[config.mk]
export PLATFORM = ihp-sg13g2
export DESIGN_NAME = restoring_divider
export DESIGN_NICKNAME = d
export VERILOG_FILES = /design/src/rtl/restoring_divider.sv
export SDC_FILE = /design/constraint.sdc
export NUM_CORES = 1
export LEC_CHECK = 0
export BUFFER_PORTS_ARGS = -buffer_cell sg13g2_buf_2
export CORE_ASPECT_RATIO = 0.75
export CORE_UTILIZATION = 35
export CTS_CLUSTER_SIZE = 7
export DETAILED_ROUTE_END_ITERATION = 6
export GPL_TIMING_DRIVEN = 0
export HOLD_SLACK_MARGIN = 0.06
export PLACE_DENSITY_LB_ADDON = 0.08
export SLEW_MARGIN = 20
export SYNTH_ARGS = -nofsm -noshare
export SYNTH_HDL_FRONTEND = slang
export SYNTH_SLANG_ARGS = --single-unit
[constraint.sdc]
create_clock -name clk -period 1.7 [get_ports clk]
set_input_delay 0.085 -clock clk [delete_from_list [all_inputs] [get_ports clk]]
set_output_delay 0.085 -clock clk [all_outputs]
set_load 0.01 [all_outputs]
[src/rtl/restoring_divider.sv]
// restoring_divider
// Sequential unsigned 8-bit by 4-bit restoring divider. It resolves one
// quotient bit per clock with a single 5-bit trial subtraction, so a
// nonzero-divisor operation takes 8 RUN cycles plus one DONE cycle.
// A zero divisor skips RUN and reports quotient 8'hFF, remainder 0 and
// the div_by_zero flag.
//
// Ports:
//   clk          single clock, rising edge
//   rst          asynchronous active-high reset
//   start        request, sampled only in IDLE
//   dividend     8-bit unsigned dividend, captured on accept
//   divisor      4-bit unsigned divisor, captured on accept
//   quotient     registered quotient, updated on entry to DONE
//   remainder    registered remainder, updated on entry to DONE
//   busy         high while iterating (RUN)
//   done         one-cycle pulse in DONE
//   div_by_zero  registered flag: last result had a zero divisor
module restoring_divider (
  input  logic       clk,
  input  logic       rst,
  input  logic       start,
  input  logic [7:0] dividend,
  input  logic [3:0] divisor,
  output logic [7:0] quotient,
  output logic [3:0] remainder,
  output logic       busy,
  output logic       done,
  output logic       div_by_zero
);

  typedef enum logic [1:0] {
    IDLE = 2'd0,
    RUN  = 2'd1,
    DONE = 2'd2
  } state_t;

  state_t     state;
  state_t     state_next;

  logic [4:0] pr;
  logic [7:0] q;
  logic [3:0] d;
  logic [2:0] cnt;

  logic       accept;
  logic [4:0] shifted;
  logic [5:0] diff;
  logic [4:0] pr_next;
  logic [7:0] q_next;

  assign accept = (state == IDLE) && start;

  // One restoring step. pr stays below d (<= 14), so pr[4] is always 0;
  // including it in the subtraction leaves the result unchanged and keeps
  // the full partial-remainder register in use. diff[5] is the borrow.
  always_comb begin
    shifted = {pr[3:0], q[7]};
    diff    = {pr, q[7]} - {2'b00, d};
    pr_next = diff[4:0];
    q_next  = {q[6:0], 1'b1};
    if (diff[5]) begin
      pr_next = shifted;
      q_next  = {q[6:0], 1'b0};
    end
  end

  always_ff @(posedge clk or posedge rst) begin
    if (rst) begin
      state <= IDLE;
    end else begin
      state <= state_next;
    end
  end

  always_comb begin
    state_next = state;
    case (state)
      IDLE: begin
        if (start) begin
          state_next = (divisor == 4'd0) ? DONE : RUN;
        end
      end
      RUN: begin
        if (cnt == 3'd7) begin
          state_next = DONE;
        end
      end
      DONE:    state_next = IDLE;
      default: state_next = IDLE;
    endcase
  end

  // Datapath and result registers. Results only change on entry to DONE,
  // either from the last RUN iteration or directly on a zero divisor.
  always_ff @(posedge clk or posedge rst) begin
    if (rst) begin
      pr          <= 5'd0;
      q           <= 8'd0;
      d           <= 4'd0;
      cnt         <= 3'd0;
      quotient    <= 8'h00;
      remainder   <= 4'h0;
      div_by_zero <= 1'b0;
    end else if (accept) begin
      pr  <= 5'd0;
      q   <= dividend;
      d   <= divisor;
      cnt <= 3'd0;
      if (divisor == 4'd0) begin
        quotient    <= 8'hFF;
        remainder   <= 4'h0;
        div_by_zero <= 1'b1;
      end
    end else if (state == RUN) begin
      pr  <= pr_next;
      q   <= q_next;
      cnt <= cnt + 3'd1;
      if (cnt == 3'd7) begin
        quotient    <= q_next;
        remainder   <= pr_next[3:0];
        div_by_zero <= 1'b0;
      end
    end
  end

  assign busy = (state == RUN);
  assign done = (state == DONE);

endmodule

==> results of run 1 <==
-- flip-flops by register name, indices dropped and copies added (netlist names) --
signal       flops
q                8
quotient         8
pr               5
d                4
remainder        4
cnt              3
state            2
div_by_zero      1
-- area by class of cell --
| class | instances | area share |
|---|---|---|
| Multi-Input combinational cell | 171 | 0.405 |
| Sequential cell | 35 | 0.382 |
| Timing Repair Buffer | 54 | 0.110 |
| Buffer | 14 | 0.0384 |
| Clock buffer | 9 | 0.0291 |
| Inverter | 24 | 0.0291 |
| Clock inverter | 5 | 0.00607 |
-- timing repair --
item | 4_1_cts | 5_1_grt
endpoints found under the setup margin | 0 | 12
hold buffers | 5 | 0
resized for setup | 0 | 4
hold endpoints to repair | 5 | 0
-- power breakdown --
| group | internal (mW) | switching (mW) |
|---|---|---|
| Sequential | 1.63 | 0.188 |
| Clock | 0.203 | 0.202 |
| Combinational | 0.858 | 0.900 |
-- stage by stage --
stage,setup WS (ps),cell area (µm²),util
floorplan,573,3820,-
global placement,314,4080,0.391
detailed placement,11.4,4230,0.405
CTS,3.05,4470,0.428
global route,33.1,4490,0.430
finish,139,4490,0.430
-- cell families after synthesis --
kind of cell / share of synthesized area
AO/OA/AOI/OAI: 0.125
XOR/XNOR: 0.00760
buffers and inverters: 0.0793
flip-flops: 0.449
multiplexers: 0.0869
AND/OR/NAND/NOR: 0.253
-- synthesized netlist by cell type (3+ instances only) --
master	n	area (µm²)
dfrbpq_1	35	1710
nand3_1	13	118
mux2_2	3	59.9
a21oi_1	4	36.3
nor3_1	6	54.4
nor2_1	12	87.1
and2_1	3	27.2
nor2b_1	11	99.8
nor4_1	4	43.5
inv_1	24	131
mux2_1	15	272
nand2b_1	5	45.4
a221oi_1	3	43.5
or2_1	4	36.3
buf_4	5	72.6
o21ai_1	17	154
buf_1	6	43.5
nand2_1	26	189
nand4_1	12	131
a21o_1	6	76.2
a22oi_1	14	152
-- worst register-to-register path: cells and delay by family (launching register included) --
family                 cells  stage delay (ps)
AOI/OAI and AO/OA          2              250
DFF                        1              190
buffers and inverters      4              460
muxes                      1              200
and+or+nand+nor            3              360
-- final timing paths --
kind	end	startpoint	cells past startpoint
setup reg to reg	pr[1]	pr[0]	10
hold / removal	div_by_zero	start	3
setup / recovery	pr[1]	pr[0]	10
max in group asynchronous	q[3]	rst	5
hold reg to reg	quotient[6]	quotient[6]	2
min in group asynchronous	quotient[6]	rst	3
-- metal layers --
metal	up-vias	share of wire	GRT usage
Metal2	860	0.47	0.133
Metal5	-	0.0029	0
Metal1	1020	-	-
Metal4	2	0.023	0
Metal3	26	0.50	0.111
==> results_dict.tcl, run 1 <==
set metrics [dict create \
    critPathTopFamily "buffers and inverters" \
    multi_input_area_mm2 0.00181 \
    fin_cells 312 \
    maxSlewViolCount 0 \
    cp_cell_sequence "buf_8, buf_2, nor2b_2, a21oi_2, a21o_1, nor2_2, buf_8, buf_2, mux2_2, nand3_1" \
    synth_ff_type "dfrbpq_1" \
    timing.fmax_mhz 641 \
    cts_buffers 9 \
    die_area_mm2 0.0195 \
    numPortBuffers 29 \
    outcome "finished clean" \
    min_period_over_period 0.918 \
    rsz0062_at_grt "no" \
    finalSetupViolCount 0 \
    timing.final.hold_violations 0 \
    fp.coreArea_mm2 0.0104 \
    ios 30 \
    power.total_mw 3.98 \
    syn_area_per_cell_um2 15.7 \
    hold_ws_ps 90.6 \
    layout_commonest_cell "dfrbpq_1" \
    cts_tree "built" \
    synth_area_mm2 0.00382 \
    track_usage 0.0605 \
    grt_pass1_vias 2073 \
    cts-root-buf "buf_4" \
    p_leak_nw 393 \
    ant_nets 0 \
    path_class "flop to flop" \
    clock_sinks 35 \
    fanout_violations 0 \
    netlist_instances 244 \
    num_vias 1908 \
    grt_pass1_wl_mm 13.1 \
    synth_cell_type_count 31 \
    path_max_fanout 8 \
    endpoint_kind "flop" \
    nets 324 \
    syn2layout_area_growth_pct 17.4 \
    tightest_slew_ps 334 \
    rows 23 \
    drtPass1Iterations 4 \
    drive_gt1_frac 0.189 \
    clock_skew_ps 3.72 \
    cp_slowest_stage_delay_ps 200 \
    gr-total-overflow 0 \
    routed_wl_mm 8.17 \
    layout_common_cells "dfrbpq_1 (35), buf_2 (33), inv_1 (29), nand2_1 (26), buf_1 (23)" \
    drc 0 \
    first_iter_violations 99 \
    power_per_cell_area_mw_per_mm2 888 \
    hold_class "input pin to flop" \
    finalSetupTns_ps 0 \
    antenna_found_initial 0 \
    clkLatencyLatePin_ps 230 \
    nFillCells 658 \
    htree_levels 3 \
    clockBufferDepth 2 \
    path_clk_slew_ps 40 \
    yosysSeqAreaShare 0.449 \
    drt-vias-per-instance 6.12 \
    grt_max_degree 9 \
    synth_nets 259 \
    dp_hpwl_mm 6.31 \
    die_w_um 156 \
    start_util 0.366 \
    cp_slowest_cell "mux2_2" \
    wire_per_inst_um 26.2 \
    reg2reg_setup_slack_ps 140 \
    antenna_cells 0 \
    dp_cells 293 \
    die_height_um 125 \
    metal4_length_um 185 \
    slew_headroom 0.867 \
    post-cts-setup-buffers 0 \
    period_needed_ps 1560 \
    tap_cells 0 \
    seq_area_mm2 0.00171 \
    crit_required_ps 1810 \
    ir_worst_vdd_uv 13700 \
    metal2Wirelength_mm 3.84 \
    ys_ff_latch 35 \
    yosys_warnings 1 \
    gp_congestion 0.504 \
    worstPathArrival_ps 1670 \
    start_kind "flop" \
    wl_metal3_mm 4.12 \
    drv_cap 0 \
    path_buf_inv 4 \
]
(Power assumes the default switching activity.)
==> run 2: changes to the inputs <==
--- a/config.mk
+++ b/config.mk
@@ -7,6 +7,7 @@
 export LEC_CHECK = 0
 export BUFFER_PORTS_ARGS = -buffer_cell sg13g2_buf_2
 export CORE_ASPECT_RATIO = 0.75
+export CORE_MARGIN = 17
 export CORE_UTILIZATION = 35
 export CTS_CLUSTER_SIZE = 7
 export DETAILED_ROUTE_END_ITERATION = 6
==> constraint.sdc (replaced) <==
create_clock -name clk -period 1.8 [get_ports clk]
set_input_delay 0.09 -clock clk [delete_from_list [all_inputs] [get_ports clk]]
set_output_delay 0.09 -clock clk [all_outputs]
set_load 0.01 [all_outputs]
==> results_dict.tcl, run 2 (synthesis results as in run 1) <==
set metrics [dict create \
    critPathTopFamily "buffers and inverters" \
    clkLatencyLatePin_ps 230 \
    layout_common_cells "dfrbpq_1 (35), buf_2 (30), inv_1 (29), buf_1 (26), nand2_1 (26)" \
    drt-vias-per-instance 6.12 \
    placedInstanceArea_mm2 0.00423 \
    crit_required_ps 1910 \
    slew_headroom 0.858 \
    worstPathArrival_ps 1780 \
    antenna_cells 0 \
    antenna_found_initial 0 \
    routed_wl_mm 8.06 \
    track_usage 0.0613 \
    start_kind "flop" \
    ir_worst_vdd_uv 5230 \
    min_period_over_period 0.928 \
    period_needed_ps 1670 \
    seq_power_share 0.459 \
    cp_slowest_stage_delay_ps 230 \
    drive_gt1_frac 0.176 \
    path_class "flop to flop" \
    path_max_fanout 8 \
    drtPass1Iterations 4 \
    grt_max_degree 9 \
    die_area_mm2 0.0193 \
    rsz0062_at_grt "no" \
    fanout_violations 0 \
    numPortBuffers 29 \
    clock_sinks 35 \
    dp_hpwl_mm 6.16 \
    finalSetupTns_ps 0 \
    final_cell_area_mm2 0.00447 \
    cts_buffers 9 \
    maxSlewViolCount 0 \
    die_height_um 124 \
    start_util 0.366 \
    timing.final.hold_violations 0 \
    nets 324 \
    largestRegisters "q (8), quotient (8), pr (5)" \
    grt_pass1_vias 2032 \
    dp_cells 293 \
    ctsResizeCount 0 \
    cts_tree "built" \
    fp.coreArea_mm2 0.0104 \
    post-cts-setup-buffers 0 \
    fin_util 0.428 \
    grt_pass1_wl_mm 12.9 \
    path_clk_slew_ps 40 \
    first_iter_violations 116 \
    finalSetupViolCount 0 \
    seq_area_mm2 0.00171 \
    drc 0 \
    wire_per_inst_um 25.8 \
    clock_power_share 0.103 \
    hold_class "input pin to flop" \
    ios 30 \
    gr-total-overflow 0 \
    swShare 0.321 \
    tightest_slew_ps 356 \
    num_vias 1910 \
    cp_slowest_cell "mux2_2" \
    outcome "finished clean" \
    gp_congestion 0.491 \
    clockBufferDepth 2 \
    reg2reg_setup_slack_ps 130 \
    htree_levels 3 \
    clock_skew_ps 6.03 \
    cts-root-buf "buf_4" \
    power.internal_mw 2.53 \
    combPwrFrac 0.438 \
    tap_cells 0 \
    p_switching_mw 1.20 \
    drv_cap 0 \
    path_buf_inv 4 \
    ant_nets 0 \
    cp_cell_sequence "buf_8, buf_1, nor2b_2, a21oi_2, a21o_1, nor2_2, buf_8, buf_1, mux2_2, nand3_1" \
    layout_commonest_cell "dfrbpq_1" \
    die_w_um 155 \
    fin_cells 312 \
    power_per_cell_area_mw_per_mm2 836 \
    multi_input_area_mm2 0.00180 \
    rows 23 \
    nFillCells 677 \
    syn2layout_area_growth_pct 17.0 \
    p_leak_nw 390 \
    endpoint_kind "flop" \
    timing.fmax_mhz 599 \
]
-- run 2: changes by cell type in the layout (fill, tap and decap cells not counted) --
cell and change:
buf_1 +3, buf_2 -3, nor4_2 -1, nor4_1 +1
-- run 2: worst register-to-register path: cells and delay by family, from the launching register on --
| family | cells | stage delay (ps) |
|---|---|---|
| buffers and inverters | 4 | 520 |
| AO/OA/AOI/OAI | 2 | 240 |
| AND/OR/NAND/NOR | 3 | 370 |
| flip-flops | 1 | 190 |
| multiplexers | 1 | 230 |
-- run 2: layer usage --
layer	track usage	wire length, µm	vias to the layer above
Metal5	0	0	-
Metal2	0.136	3800	861
Metal1	-	-	1022
Metal4	0	128	0
Metal3	0.111	4130	27
-- run 2: worst paths after layout --
| kind | start | end | cells past startpoint |
|---|---|---|---|
| worst max-delay path | pr[0] | remainder[1] | 10 |
| worst min-delay path | start | div_by_zero | 3 |
| worst max register to register | pr[0] | remainder[1] | 10 |
| worst min register to register | quotient[6] | quotient[6] | 2 |
| max in group asynchronous | rst | quotient[5] | 5 |
| min in group asynchronous | rst | remainder[1] | 3 |
-- run 2: cell type report --
cell class,instances,share of cell area
Multi-Input combinational cell,171,0.404
Clock inverter,5,0.00609
Sequential cell,35,0.384
Inverter,24,0.0292
Clock buffer,9,0.0292
Timing Repair Buffer,54,0.110
Buffer,14,0.0386
-- run 2: metrics by stage --
stage	power [mW]	setup WS, ps	hold WS [ps]
final	3.74	130	106
after global routing	4.03	28.0	110
after CTS	3.76	121	102
after detailed placement	3.35	141	276
after global placement	3.31	405	275
after floorplan	2.90	673	221
-- run 2: what timing repair did --
action | 4_1_cts | 5_1_grt
hold buffers | 5 | 0
endpoints found under the hold margin | 5 | 0
endpoints found under the setup margin | 0 | 0
-- run 2: power by group through the flow --
stage          combinational, mW  clock (mW)  sequential (mW)
4_1_cts                     1.64       0.399             1.72
5_1_grt                     1.84       0.435             1.76
3_3_place_gp                1.58           0             1.73
3_5_place_dp                1.62           0             1.73
6_report                    1.63       0.386             1.71
2_1_floorplan               1.19           0             1.71
